--- src/rtl/bcd_pkg.sv ---
// ---------------------------------------------------------------------------
// bcd_pkg
// Shared definitions for the BCD conversion and display path.
//   BCD_DIGIT_W     : width of one packed BCD digit
//   BCD_BLANK       : nibble code the 7-segment decoder renders as blank
//   BCD_NINE        : digit value used when a result saturates
//   conv_state_t    : converter FSM states (IDLE, SHIFT)
//   interior_digits : number of BCD digits needed to hold any bin_w-bit value
//   max_value       : largest value representable in a given digit count
// ---------------------------------------------------------------------------
package bcd_pkg;

    localparam int          BCD_DIGIT_W = 4;
    localparam logic [3:0]  BCD_BLANK   = 4'b1111;
    localparam logic [3:0]  BCD_NINE    = 4'd9;

    typedef enum logic {
        IDLE,
        SHIFT
    } conv_state_t;

    // log10(2) is about 0.30103, so 0.31 per bit plus one spare digit always
    // covers 2^bin_w - 1 for every width up to 32 bits.
    function automatic int interior_digits(input int bin_w);
        return (bin_w * 31) / 100 + 1;
    endfunction

    // 10^digits - 1, computed in 64 bits so eight digits never overflow.
    function automatic logic [63:0] max_value(input int digits);
        logic [63:0] p;
        p = 64'd1;
        for (int i = 0; i < digits; i++) begin
            p = p * 64'd10;
        end
        return p - 64'd1;
    endfunction

endpackage

--- src/rtl/bcd_add3_digit.sv ---
// ---------------------------------------------------------------------------
// bcd_add3_digit
// Combinational double-dabble correction for one BCD nibble: any digit of
// five or more gets three added so the following left shift carries into
// the next digit correctly.
//   din  : scratch nibble before correction
//   dout : corrected nibble
// ---------------------------------------------------------------------------
module bcd_add3_digit
    import bcd_pkg::*;
(
    input  logic [BCD_DIGIT_W-1:0] din,
    output logic [BCD_DIGIT_W-1:0] dout
);

    // Plain compare-and-add; a 4-bit wrap cannot occur because din <= 9 in use.
    always_comb begin
        dout = din;
        if (din >= 4'd5) begin
            dout = din + 4'd3;
        end
    end

endmodule

--- src/rtl/bin_to_bcd_seq.sv ---
// ---------------------------------------------------------------------------
// bin_to_bcd_seq
// Sequential double-dabble converter: one shift per input bit, start/busy/
// done handshake, result saturates to all nines when the value does not fit
// in DIGITS decimal digits.
//
// Parameters
//   BIN_W  : binary input width (1..32)
//   DIGITS : number of BCD digits presented on bcd (1..8)
//
// Ports
//   clk      : rising-edge clock
//   rst_n    : synchronous active-low reset
//   start    : conversion request, taken only in IDLE (including the done cycle)
//   bin      : unsigned operand, captured on the accepting edge
//   busy     : conversion in progress
//   done     : one-cycle pulse, bcd/overflow updated this cycle
//   overflow : operand exceeded 10^DIGITS-1 (held until the next done)
//   bcd      : packed result, digit 0 (units) in bits [3:0]
//
// Optional feature (macro BCD_LEADING_ZERO_BLANK_EN)
//   Leading zero digits above digit 0 are replaced by BCD_BLANK when bcd is
//   loaded; saturated results are never blanked and the reset value becomes
//   all blanks with digit 0 = 0.
// ---------------------------------------------------------------------------
module bin_to_bcd_seq
    import bcd_pkg::*;
#(
    parameter int BIN_W  = 14,
    parameter int DIGITS = 4
)(
    input  logic                          clk,
    input  logic                          rst_n,
    input  logic                          start,
    input  logic [BIN_W-1:0]              bin,
    output logic                          busy,
    output logic                          done,
    output logic                          overflow,
    output logic [BCD_DIGIT_W*DIGITS-1:0] bcd
);

    localparam int          INT_DIGITS = interior_digits(BIN_W);
    localparam int          INT_W      = INT_DIGITS * BCD_DIGIT_W;
    localparam int          OUT_W      = DIGITS * BCD_DIGIT_W;
    localparam int          CNT_W      = 6;
    localparam logic [63:0] MAX_VAL    = max_value(DIGITS);

    // Refuse to build outside the supported parameter range.
    if (BIN_W < 1 || BIN_W > 32) begin : g_bad_bin_w
        $error("bin_to_bcd_seq: BIN_W must be within 1..32");
    end
    if (DIGITS < 1 || DIGITS > 8) begin : g_bad_digits
        $error("bin_to_bcd_seq: DIGITS must be within 1..8");
    end

    conv_state_t              state;
    conv_state_t              state_next;
    logic [BIN_W-1:0]         shreg;
    logic [INT_W-1:0]         scratch;
    logic [INT_W-1:0]         corr;
    logic [INT_W+BIN_W-1:0]   shifted;
    logic [INT_W-1:0]         scratch_next;
    logic [BIN_W-1:0]         shreg_next;
    logic [CNT_W-1:0]         cnt;
    logic                     ovf_pend;
    logic [63:0]              bin_wide;
    logic                     accept;
    logic                     last_shift;
    logic [OUT_W-1:0]         bcd_raw;
    logic [OUT_W-1:0]         bcd_disp;
    logic [OUT_W-1:0]         bcd_sat;
    logic [OUT_W-1:0]         bcd_rst;

    assign accept     = (state == IDLE) && start;
    assign last_shift = (state == SHIFT) && (cnt == CNT_W'(1));
    assign bin_wide   = 64'(bin);
    assign bcd_sat    = {DIGITS{BCD_NINE}};

    // One correction cell per interior digit; the scratch is sized so the
    // full operand always fits, the output selection happens afterwards.
    for (genvar g = 0; g < INT_DIGITS; g++) begin : g_add3
        bcd_add3_digit u_add3 (
            .din  (scratch[g*BCD_DIGIT_W +: BCD_DIGIT_W]),
            .dout (corr[g*BCD_DIGIT_W +: BCD_DIGIT_W])
        );
    end

    // The corrected scratch and the operand shift as one long register, so
    // the operand MSB falls into the scratch LSB each step.
    assign shifted      = {corr, shreg} << 1;
    assign scratch_next = shifted[INT_W+BIN_W-1:BIN_W];
    assign shreg_next   = shifted[BIN_W-1:0];

    // Pick the presented digits out of the post-shift scratch, padding with
    // zero digits when more digits are shown than the operand can need, and
    // build the per-digit reset pattern alongside.
    for (genvar d = 0; d < DIGITS; d++) begin : g_out
        if (d < INT_DIGITS) begin : g_live
            assign bcd_raw[d*BCD_DIGIT_W +: BCD_DIGIT_W] = scratch_next[d*BCD_DIGIT_W +: BCD_DIGIT_W];
        end else begin : g_pad
            assign bcd_raw[d*BCD_DIGIT_W +: BCD_DIGIT_W] = '0;
        end
        if (d == 0) begin : g_rst_units
            assign bcd_rst[BCD_DIGIT_W-1:0] = '0;
        end else begin : g_rst_upper
`ifdef BCD_LEADING_ZERO_BLANK_EN
            assign bcd_rst[d*BCD_DIGIT_W +: BCD_DIGIT_W] = BCD_BLANK;
`else
            assign bcd_rst[d*BCD_DIGIT_W +: BCD_DIGIT_W] = '0;
`endif
        end
    end

`ifdef BCD_LEADING_ZERO_BLANK_EN
    logic lead_zero;

    // Walk from the most significant digit down and blank zeros until the
    // first non-zero digit; digit 0 is left alone so zero still shows "0".
    always_comb begin
        bcd_disp  = bcd_raw;
        lead_zero = 1'b1;
        for (int d = DIGITS - 1; d >= 1; d--) begin
            if (lead_zero && (bcd_raw[d*BCD_DIGIT_W +: BCD_DIGIT_W] == '0)) begin
                bcd_disp[d*BCD_DIGIT_W +: BCD_DIGIT_W] = BCD_BLANK;
            end else begin
                lead_zero = 1'b0;
            end
        end
    end
`else
    assign bcd_disp = bcd_raw;
`endif

    // State register; reset always returns to IDLE and aborts any conversion.
    always_ff @(posedge clk) begin
        if (!rst_n) begin
            state <= IDLE;
        end else begin
            state <= state_next;
        end
    end

    // Next-state logic: IDLE waits for start, SHIFT runs until the counter
    // reaches its last step. Start is not looked at while shifting.
    always_comb begin
        state_next = state;
        case (state)
            IDLE: begin
                if (start) begin
                    state_next = SHIFT;
                end
            end
            SHIFT: begin
                if (cnt == CNT_W'(1)) begin
                    state_next = IDLE;
                end
            end
            default: begin
                state_next = IDLE;
            end
        endcase
    end

    // Datapath and registered outputs. Acceptance captures the operand and
    // its overflow verdict up front, so later changes on bin are ignored.
    // The last shift loads bcd straight from the post-shift scratch so done
    // and the new result appear in the same cycle.
    always_ff @(posedge clk) begin
        if (!rst_n) begin
            busy     <= 1'b0;
            done     <= 1'b0;
            overflow <= 1'b0;
            bcd      <= bcd_rst;
            shreg    <= '0;
            scratch  <= '0;
            cnt      <= '0;
            ovf_pend <= 1'b0;
        end else begin
            done <= 1'b0;
            if (accept) begin
                shreg    <= bin;
                scratch  <= '0;
                cnt      <= CNT_W'(BIN_W);
                ovf_pend <= (bin_wide > MAX_VAL);
                busy     <= 1'b1;
            end else if (state == SHIFT) begin
                shreg   <= shreg_next;
                scratch <= scratch_next;
                cnt     <= cnt - CNT_W'(1);
                if (last_shift) begin
                    bcd      <= ovf_pend ? bcd_sat : bcd_disp;
                    overflow <= ovf_pend;
                    done     <= 1'b1;
                    busy     <= 1'b0;
                end
            end
        end
    end

endmodule

--- config.mk ---
export PLATFORM = asap7
export DESIGN_NAME = bin_to_bcd_seq
export DESIGN_NICKNAME = d
export VERILOG_FILES = /design/src/rtl/bcd_pkg.sv /design/src/rtl/bcd_add3_digit.sv /design/src/rtl/bin_to_bcd_seq.sv
export SDC_FILE = /design/constraint.sdc
export NUM_CORES = 1
export LEC_CHECK = 0
export ABC_AREA = 1
export BUFFER_PORTS_ARGS = -buffer_cell BUFx4_ASAP7_75t_R
export CORE_MARGIN = 2
export CORE_UTILIZATION = 55
export CORNER = TC
export CTS_CLUSTER_DIAMETER = 8
export DETAILED_ROUTE_END_ITERATION = 8
export PLACE_DENSITY_LB_ADDON = 0.05
export SLEW_MARGIN = 20
export SYNTH_ARGS = -nofsm -noshare
export SYNTH_HDL_FRONTEND = slang
export SYNTH_SLANG_ARGS = --single-unit
export TNS_END_PERCENT = 10
--- constraint.sdc ---
# times in ps, capacitances in fF
create_clock -name clk -period 280 [get_ports clk]
set_clock_uncertainty 10 [all_clocks]
set_input_delay 0 -clock clk [delete_from_list [all_inputs] [get_ports clk]]
set_output_delay 0 -clock clk [all_outputs]
set_load 5 [all_outputs]
== Word-level counts from Yosys, hierarchy flattened ==
Index checks and enable logic that the tools add are counted.

* Flip-flop bits (word level): 61
* Bits of input ports: 17
* Word-level logic and storage cells: 51

* Add/subtract/negate cells: 6
* Order comparisons: 6
* Equal/unequal tests: 1
* Multiplexer cells: 17
* Bitwise logic cells: 3
* Reductions and logical operators: 8

{| class="wikitable"
|+ Operators by type and width
! kind !! number
|-
| $mux W14 || 2
|-
| $mux W4 || 6
|-
| $ge A4 B3 Y1 const B || 5
|-
| $add A4 B2 Y4 const B || 4
|-
| $mux W16 || 1
|-
| $gt A14 B14 Y1 const B || 1
|-
| $eq A6 B1 Y1 const B || 1
|-
| $mux W1 || 6
|-
| $sub A6 B1 Y6 const B || 1
|-
| $reduce_bool A2 Y1 || 2
|-
| $add A3 B2 Y3 const B || 1
|-
| $mux W3 || 1
|-
| $not A1 Y1 || 3
|-
| $reduce_and A3 Y1 || 1
|-
| $reduce_or A3 Y1 || 1
|-
| $logic_and A1 B1 Y1 || 2
|-
| $pmux W1 S2 || 1
|-
| $reduce_and A2 Y1 || 1
|-
| $reduce_or A2 Y1 || 1
|}

== Depth between registers and ports, before layout ==
Gate-level depths: netlist of the first run.

* Word-level depth: 5
* Depth in mapped cells: 7
* Gate-level depth less buffers: 6

== By module ==
A second synthesis of the first run with hierarchy kept.

* Cell total of the unflattened synthesis: 406
* Area total of the unflattened synthesis: 50.549 µm²

{| class="wikitable"
|+ Modules (own cells, without submodules)
! module !! instances !! cells each !! area an instance (µm²)
|-
| bin_to_bcd_seq || 1 || 346 || 44.075
|-
| bcd_add3_digit || 4 || 15 || 1.618
|}

== Worst setup path after synthesis of the first run ==
No wires, ideal clock.

* Path kind: flip-flop to flip-flop
* Start point: register cnt[0]
* End point: register busy
* Library setup time: 20.0 ps
* Data arrival time: 195.0 ps
* Setup slack: 54.9 ps
* Stages on the path, launching flop included: 6
* Buffers on the path: 0
* Period minus slack after synthesis: 225.1 ps
* Path through: DFFHQNx1 -> INVx2 -> NAND2x1 -> NOR2x1 -> AOI21x1 -> OA21x2

* Longest elaborated chain between the ends: 4

{| class="wikitable"
|+ Ends and longest elaborated chain
! what !! RTL line !! RTL
|-
| start, declared || bin_to_bcd_seq.sv:64 || <nowiki>logic [CNT_W-1:0] cnt;</nowiki>
|-
| start signal, assigned || bin_to_bcd_seq.sv:183 || <nowiki>cnt <= CNT_W'(BIN_W);</nowiki>
|-
| start signal, assigned || bin_to_bcd_seq.sv:189 || <nowiki>cnt <= cnt - CNT_W'(1);</nowiki>
|-
| $eq A6 B1 Y1 || bin_to_bcd_seq.sv:75 || <nowiki>assign last_shift = (state == SHIFT) && (cnt == CNT_W'(1));</nowiki>
|-
| $logic_and A1 B1 Y1 || bin_to_bcd_seq.sv:75 ||
|-
| $reduce_bool A2 Y1 (no line) || - ||
|-
| $reduce_and A2 Y1 (no line) || - ||
|-
| end signal, assigned || bin_to_bcd_seq.sv:170 || <nowiki>busy <= 1'b0;</nowiki>
|-
| end signal, assigned || bin_to_bcd_seq.sv:185 || <nowiki>busy <= 1'b1;</nowiki>
|-
| end signal, assigned || bin_to_bcd_seq.sv:194 || <nowiki>busy <= 1'b0;</nowiki>
|-
| end, declared || bin_to_bcd_seq.sv:36 || <nowiki>output logic busy,</nowiki>
|}

No other way between the ends.
A chain may end at the register's enable or synchronous reset.

== Worst setup path in the final report of the first run ==
* Start point: register state
* End point: register shreg[12]

* Longest elaborated chain between the ends: 3
* Elaborated cells between the ends (all ways): 4
* Classes of those cells: mux: 1; bitwise: 1; reduce/logical: 2

{| class="wikitable"
|+ Ends and longest elaborated chain
! what !! RTL line !! RTL
|-
| start, declared || bin_to_bcd_seq.sv:56 || <nowiki>conv_state_t state;</nowiki>
|-
| start signal, assigned || bin_to_bcd_seq.sv:139 || <nowiki>state <= state_next;</nowiki>
|-
| $not A1 Y1 (no line) || - ||
|-
| $logic_and A1 B1 Y1 || bin_to_bcd_seq.sv:74 || <nowiki>assign accept = (state == IDLE) && start;</nowiki>
|-
| $mux W14 / $reduce_bool A2 Y1 (equally long branches) || - ||
|-
| end signal, assigned || bin_to_bcd_seq.sv:181 || <nowiki>shreg <= bin;</nowiki>
|-
| end signal, assigned || bin_to_bcd_seq.sv:187 || <nowiki>shreg <= shreg_next;</nowiki>
|-
| end, declared || bin_to_bcd_seq.sv:58 || <nowiki>logic [BIN_W-1:0] shreg;</nowiki>
|}

Several ways; a longest one is shown, not always the timed one.

==> results of run 1 <==
[tightest hold or removal path, delay by kind of cell]
kind | cells | cell delay (ps)
AND/OR/NAND/NOR | 1 | 15
buffers and inverters | 4 | 76
[per-stage QoR]
stage | area, µm² | instances
finish | 52.2 | 485
global route | 52.2 | 485
CTS | 52.2 | 485
detailed placement | 47.7 | 427
global placement | 47.7 | 427
floorplan | 43.2 | 334
[final cells by class]
type | count | share of cell area
inverters | 58 | 0.0502
clock buffers | 15 | 0.0260
clock inverters | 1 | 0.00140
multi-input cells | 202 | 0.421
repair buffers | 88 | 0.148
well taps | 64 | 0.0357
flip-flops and latches | 57 | 0.318
[Yosys cell counts, drive strengths merged, types with 4 or more instances]
master / n
INV: 58
DFFHQN: 57
AOI21: 32
OA21: 26
OAI21: 25
NAND2: 24
NOR2: 21
AND3: 17
BUF: 17
AO21: 13
AO22: 12
AND2: 10
XOR2: 5
NAND3: 4
OR3: 4
XNOR2: 4
[report_power, final]
group          total (mW)  internal, mW  switching [mW]  leakage (nW)
sequential          0.265         0.256         0.00942          12.7
combinational       0.116        0.0539          0.0625          34.3
clock               0.162        0.0745          0.0870          1.54
total               0.543         0.384           0.159          48.5
[timing repair]
action / CTS / global route
hold buffers: 42 / 0
endpoints found under the hold margin: 27 / 0
setup buffers: 0 / 0
[routing by layer]
layer	global-route usage	vias to the layer above
M6	0	0
M5	0.0261	0
M2	0.135	1613
M4	0.0231	31
M1	-	1245
M7	0	-
M3	0.107	101
[placed cells by master (no fill, tap or decap)]
master / count
DFFHQNx1: 57
INVx1: 53
BUFx2: 53
BUFx4: 35
AOI21x1: 32
OA21x2: 26
OAI21x1: 25
NAND2x1: 20
NOR2x1: 19
AND3x1: 17
AO21x1: 13
AO22x1: 12
BUFx3: 9
AND2x2: 8
XOR2x2: 5
NAND2x2: 4
INVx2: 4
XNOR2x2: 4
OR3x1: 4
NAND3x1: 3
BUFx4f: 3
INVx3: 2
AND2x4: 2
NOR2x2: 2
BUFx6f: 2
NAND3x2: 1
OA22x2: 1
NOR3x1: 1
OR4x1: 1
OR2x2: 1
AOI22x1: 1
BUFx10: 1
[flip-flops by register name, indices dropped and copies added (netlist names)]
signal,count
bcd,16
scratch,16
busy,1
cnt,6
overflow,1
ovf_pend,1
state,1
done,1
shreg,14
[worst paths after layout]
path | to | slack [ps] | depth (start not counted)
min reg2reg | bcd[0] | 47 | 1
max | shreg[12] | 23 | 7
min | cnt[1] | 4 | 5
max reg2reg | shreg[12] | 23 | 7
[cell families after synthesis]
logic type | Yosys count
AO/OA/AOI/OAI | 110
AND/OR/NAND/NOR | 83
buffers and inverters | 75
flip-flops | 57
XOR/XNOR | 9
==> impl_metrics.toml, run 1 <==
[outcome]
status = "completed"

[worst_setup_path]
critPathSlowestCell = "DFFHQNx1"
critical_path_buf_inv_count = 5
crit_arrival_ps = 296
end_kind = "flip-flop"
startpoint = "state"
crit_chain = "BUFx3 > INVx3 > BUFx6f > AOI22x1 > BUFx2 > AOI21x1 > BUFx2"
crit_fanout = 32
path_delay_family = "buffers and inverters"
path_class = "flip-flop to flip-flop"
start_kind = "flip-flop"
path_common_cell = "BUFx2"
rr_startpoint = "state"
required_ps = 319
slowest_delay_ps = 78

[logic_synthesis]
yosysSeqAreaShare = 0.385
async_reset_ff_frac = 0
synth.avg_cell_area_um2 = 0.129
syn_area_um2 = 43.2
yosysUniqueCellTypes = 30
synth_top_cell_by_area = "DFFHQNx1"
syn_nets = 351
synth_xor_area_frac = 0.0334
yosys_warnings = 1
synthCells = 334
synthTopCellsByArea = "DFFHQNx1 (38%), AOI21x1 (8.6%), OAI21x1 (6.8%)"
synth_comb_area_leader = "compound AO/OA/AOI/OAI gates"
synth_top_area_frac = 0.385
yosys.area_share.simple = 0.191
synth_compound_area_frac = 0.285
synthFlopType = "DFFHQNx1"
synth-seq-cells = 57
synthAdderAreaFrac = 0

[placement]
pre_cts_slack_ps = 36.7
dp_hpwl_um = 532
io_buffers = 35
gp_congestion = 0.532

[detailed_routing]
dr.pass1.iters = 4
drc = 0
routed_wl_um = 762
avgViaCountPerCell = 6.16
m3WireLength_um = 343
num_vias = 2990
drt_iter0_drc = 22
ant_nets = 0
wl_per_cell_um = 1.57
wl_m4_um = 54
top_layer_used = "M5"
wl_m2_um = 331

[global_route]
gr-total-overflow = 0
grtUsageTotal = 0.0592
grt_max_degree = 33
grt_pass1_vias = 2806
grt_pass1_wl_mm = 1.27

[sta]
fmax_mhz = 3890
setup-violations-final = 0
worst_pin_slew_ps = 91.0
layout_min_cycle_time_ps = 257
setup-tns-final_ps = 0
worst_slack_ps = 23.1
drv_slew = 0
hold_viol = 0
rsz0062_at_grt = "false"
period_share = 0.918
hold_ws_ps = 4.17
relSlewSlack = 0.716

[finish]
fin_util = 0.687
fillers = 426
multi_input_area_um2 = 22.0
drive_gt1_frac = 0.387
seq_area_um2 = 16.6
diodes = 0
area_delta_synth_final_pct = 21.0
fin_nets = 433

[power]
p_leak_nw = 48.5
power.total_uw = 543
peakVddDrop_mv = 2.42
p_per_area_nw_per_um2 = 10400

[clock_tree]
cts_buffer_depth = 2
cts.sinks = 57
path_clk_slew_ps = 30
clk_latency_ps = 61
ctsResizeCount = 0
cts_tree = "done"
htree_levels = 3
cts_root_buf = "BUFx2"
cts_inserted_buffers = 9

[die]
die_h_um = 12.9
pin_count = 36
rows = 32
dieArea_um2 = 165
core_region_area_um2 = 76.0
die_w_um = 12.9
initial_core_util = 0.568

[job]
cap_violations = 0

[min_path]
min_from = "rst_n"
hold_class = "primary input to flip-flop"
(Power assumes the default switching activity.)
==> inputs of run 2 (changes only) <==
- MAX_ROUTING_LAYER: not set -> M5
- SYNTH_HIERARCHICAL: not set -> 1
- SYNTH_MINIMUM_KEEP_SIZE: not set -> 0
==> impl_metrics.toml, run 2 <==
[outcome]
status = "completed"

[die]
initial_core_util = 0.577
core_region_area_um2 = 87.2
pin_count = 36
rows = 34
dieArea_um2 = 184
die_w_um = 13.6
die_h_um = 13.6

[worst_setup_path]
path_class = "flip-flop to flip-flop"
end_kind = "flip-flop"
crit_fanout = 12
required_ps = 319
slowest_delay_ps = 87
critPathSlowestCell = "DFFHQNx1"
crit_arrival_ps = 290
path_delay_family = "flip-flops"
path_common_cell = "BUFx2"
crit_chain = "AND2x2 > BUFx3 > AOI22x1 > BUFx2 > AOI21x1 > BUFx2"
critical_path_buf_inv_count = 3
start_kind = "flip-flop"

[power]
peakVddDrop_mv = 4.06
p_per_area_nw_per_um2 = 10000
p_leak_nw = 55.8
power.total_uw = 592

[global_route]
grtUsageTotal = 0.0801
gr-total-overflow = 0
grt_pass1_wl_mm = 1.50
grt_max_degree = 41
grt_pass1_vias = 3372

[detailed_routing]
ant_nets = 0
routed_wl_um = 874
drc = 0
m3WireLength_um = 419
wl_per_cell_um = 1.60
drt_iter0_drc = 74
avgViaCountPerCell = 6.17
wl_m2_um = 370
wl_m4_um = 48
num_vias = 3374
dr.pass1.iters = 2

[finish]
diodes = 0
fin_nets = 492
reg_top3 = "bcd (16), scratch (16), shreg (14)"
area_delta_synth_final_pct = 17.3
drive_gt1_frac = 0.334
layout_common_cells = "INVx1 (74), DFFHQNx1 (57), BUFx2 (47)"
instances_no_fill = 547
final_common_cell = "INVx1"

[clock_tree]
htree_levels = 3
cts_inserted_buffers = 9
cts_buffer_depth = 2
cts_root_buf = "BUFx2"
cts_tree = "done"
ctsResizeCount = 0
clk_latency_ps = 63
cts.sinks = 57
path_clk_slew_ps = 35

[sta]
hold_viol = 0
setup-violations-final = 0
period_share = 0.897
relSlewSlack = 0.683
worst_pin_slew_ps = 101
setup-tns-final_ps = 0
layout_min_cycle_time_ps = 251
fmax_mhz = 3980
rsz0062_at_grt = "false"
drv_slew = 0
hold_ws_ps = 5.41

[logic_synthesis]
syn_nets = 422
syn_area_um2 = 50.4
synth.avg_cell_area_um2 = 0.124
yosys_warnings = 36
synthCells = 405

[min_path]
hold_class = "primary input to flip-flop"

[job]
cap_violations = 0

[placement]
place_inst = 494
dp_hpwl_um = 633
io_buffers = 35
gp_congestion = 0.569
## run 2: report_power, final
part	switching, mW	total (mW)	internal, mW
logic	0.0568	0.0935	0.0367
registers	0.00727	0.256	0.248
clock network	0.0941	0.243	0.149
## run 2: final cells by class
class	count	area, µm²
Fill cell	503	28.1
Multi-Input combinational cell	249	27.6
Sequential cell	57	16.6
Timing Repair Buffer	81	7.22
Inverter	77	3.46
Clock buffer	14	2.14
Tap cell	68	1.98
Clock inverter	1	0.0729
## run 2: tightest hold or removal path: stages
cell	delay (ps)
BUFx2	15
BUFx4	24
BUFx2	18
INVx1	9
OR3x1	18
OAI21x1	9
## run 2: layer usage
layer,track usage,up-vias,part of all wire
M1,-,1433,-
M2,0.139,1791,0.42
M3,0.121,119,0.48
M4,0.0161,31,0.055
M5,0.0236,0,0.040
M6,-,0,0
M7,-,-,0
## run 2: path summary, 6_finish.rpt
path	startpoint	endpoint	slack [ps]	cells past startpoint
worst max-delay path	state	shreg[10]	29	6
worst min-delay path	bin[13]	ovf_pend	5	6
worst max register to register	state	shreg[10]	29	6
worst min register to register	bcd[14]	bcd[14]	52	3
## run 2: repair_timing
action	in CTS	in global routing
endpoints found under the hold margin	21	0
hold buffers	38	0
setup buffers	0	0
## run 2: metrics by stage
stage          worst slack (ps)  area (µm²)  utilization
2_1_floorplan              55.0        50.4            -
3_3_place_gp               45.4        54.1        0.620
3_5_place_dp               42.8        54.1        0.620
4_1_cts                    32.5        59.1        0.677
5_1_grt                    21.5        59.1        0.677
6_report                   28.9        59.1        0.677
==> inputs of run 3 (changes only) <==
- ABC_AREA: 1 -> not set
- CORE_ASPECT_RATIO: not set -> 0.7
==> impl_metrics.toml, run 3 <==
[worst_setup_path]
startpoint = "state"
reg2regPathDepth = 4
crit_chain = "BUFx6f > AOI21x1 > AO22x1 > BUFx2"
rr_startpoint = "state"
required_ps = 319
crit_fanout = 34
path_class = "flip-flop to flip-flop"
critical_path_buf_inv_count = 2
slowest_delay_ps = 80
crit_arrival_ps = 308
start_kind = "flip-flop"
end_kind = "flip-flop"
cp.depth = 4
critPathSlowestCell = "DFFHQNx1"
path_delay_family = "compound AO/OA/AOI/OAI gates"

[min_path]
min_from = "start"
hold_class = "primary input to flip-flop"
holdPathStages = 4

[detailed_routing]
drt_iter0_drc = 135
wl_m4_um = 71
wl_per_cell_um = 1.73
m3WireLength_um = 372
routed_wl_um = 801
ant_nets = 0
wl_m2_um = 329
dr.pass1.iters = 4
num_vias = 3145
drc = 0
avgViaCountPerCell = 6.81

[clock_tree]
cts_root_buf = "BUFx2"
cts_buffer_depth = 2
clk_latency_ps = 63
htree_levels = 3
cts.sinks = 57
postCtsSetupBuffers = 0
cts_inserted_buffers = 9
cts_tree = "done"
path_clk_slew_ps = 30

[sta]
hold_ws_ps = 11.8
period_share = 0.958
setup-tns-final_ps = 0
setup-violations-final = 0
drv_slew = 0
relSlewSlack = 0.661
fmax_mhz = 3730
rsz0062_at_grt = "false"
layout_min_cycle_time_ps = 268
hold_viol = 0
worst_pin_slew_ps = 109

[power]
p_per_area_nw_per_um2 = 10500
p_leak_nw = 47.2
peakVddDrop_mv = 4.74

[global_route]
grt_max_degree = 35
grt_pass1_wl_mm = 1.32
grtUsageTotal = 0.0808
grt_pass1_vias = 2859
gr-total-overflow = 0

[finish]
reg_top3 = "bcd (16), scratch (16), shreg (14)"
fin_nets = 422
layout_common_cells = "BUFx2 (63), DFFHQNx1 (57), OA211x2 (48)"
area_delta_synth_final_pct = 21.5
drive_gt1_frac = 0.517
final_common_cell = "BUFx2"
diodes = 0

[die]
dieArea_um2 = 163
pin_count = 36
initial_core_util = 0.577
die_h_um = 11.3
die_w_um = 14.4
rows = 26
core_region_area_um2 = 72.4

[outcome]
status = "completed"

[job]
cap_violations = 0

[logic_synthesis]
synth.avg_cell_area_um2 = 0.131
yosys_warnings = 36
syn_area_um2 = 41.7
syn_nets = 336
synthCells = 319

[placement]
io_buffers = 35
dp_hpwl_um = 521
gp_congestion = 0.551
[run 3: worst paths after layout]
kind                            slack [ps]  endpoint
worst max-delay path                    12  ovf_pend
worst min register to register          46  shreg[4]
worst min-delay path                    12      busy
worst max register to register          12  ovf_pend
[run 3: timing repair]
action,CTS,global route
hold buffers,53,0
hold endpoints to repair,17,0
gates resized for setup,0,0
[run 3: layer usage]
metal,part of all wire,GRT usage
M4,0.089,0.0302
M3,0.46,0.116
M2,0.41,0.139
M7,0,-
M6,0,-
M5,0.035,0.0184
[run 3: per-stage QoR]
step / util / instance area [µm²] / total power [mW] / setup WS [ps] / instances
3_3_place_gp: 0.630 / 45.6 / 0.379 / 38.7 / 393
5_1_grt: 0.701 / 50.7 / 0.550 / 3.96 / 462
4_1_cts: 0.701 / 50.7 / 0.535 / 16.6 / 462
6_report: 0.701 / 50.7 / 0.535 / 11.7 / 462
2_1_floorplan: - / 41.7 / 0.364 / 56.5 / 319
3_5_place_dp: 0.630 / 45.6 / 0.380 / 35.2 / 393
[run 3: area by class of cell]
cell class,instances,area [µm²]
inverter,48,2.17
clock buffer,12,0.962
clock inverter,4,0.321
tap,52,1.52
timing repair buffer,95,8.11
multi-input combinational,194,21.0
sequential,57,16.6
fill,371,21.7
[run 3: worst register-to-register path: cells and delay by family (launching register included)]
kind,cells,stage delay (ps)
flops,1,80
buf+inv,2,58
compound gates,2,109
[run 3: report_power, final]
part	internal [mW]	leakage (nW)	switching [mW]
Sequential	0.258	12.7	0.00874
Clock	0.0549	1.31	0.0928
Combinational	0.0634	33.1	0.0571
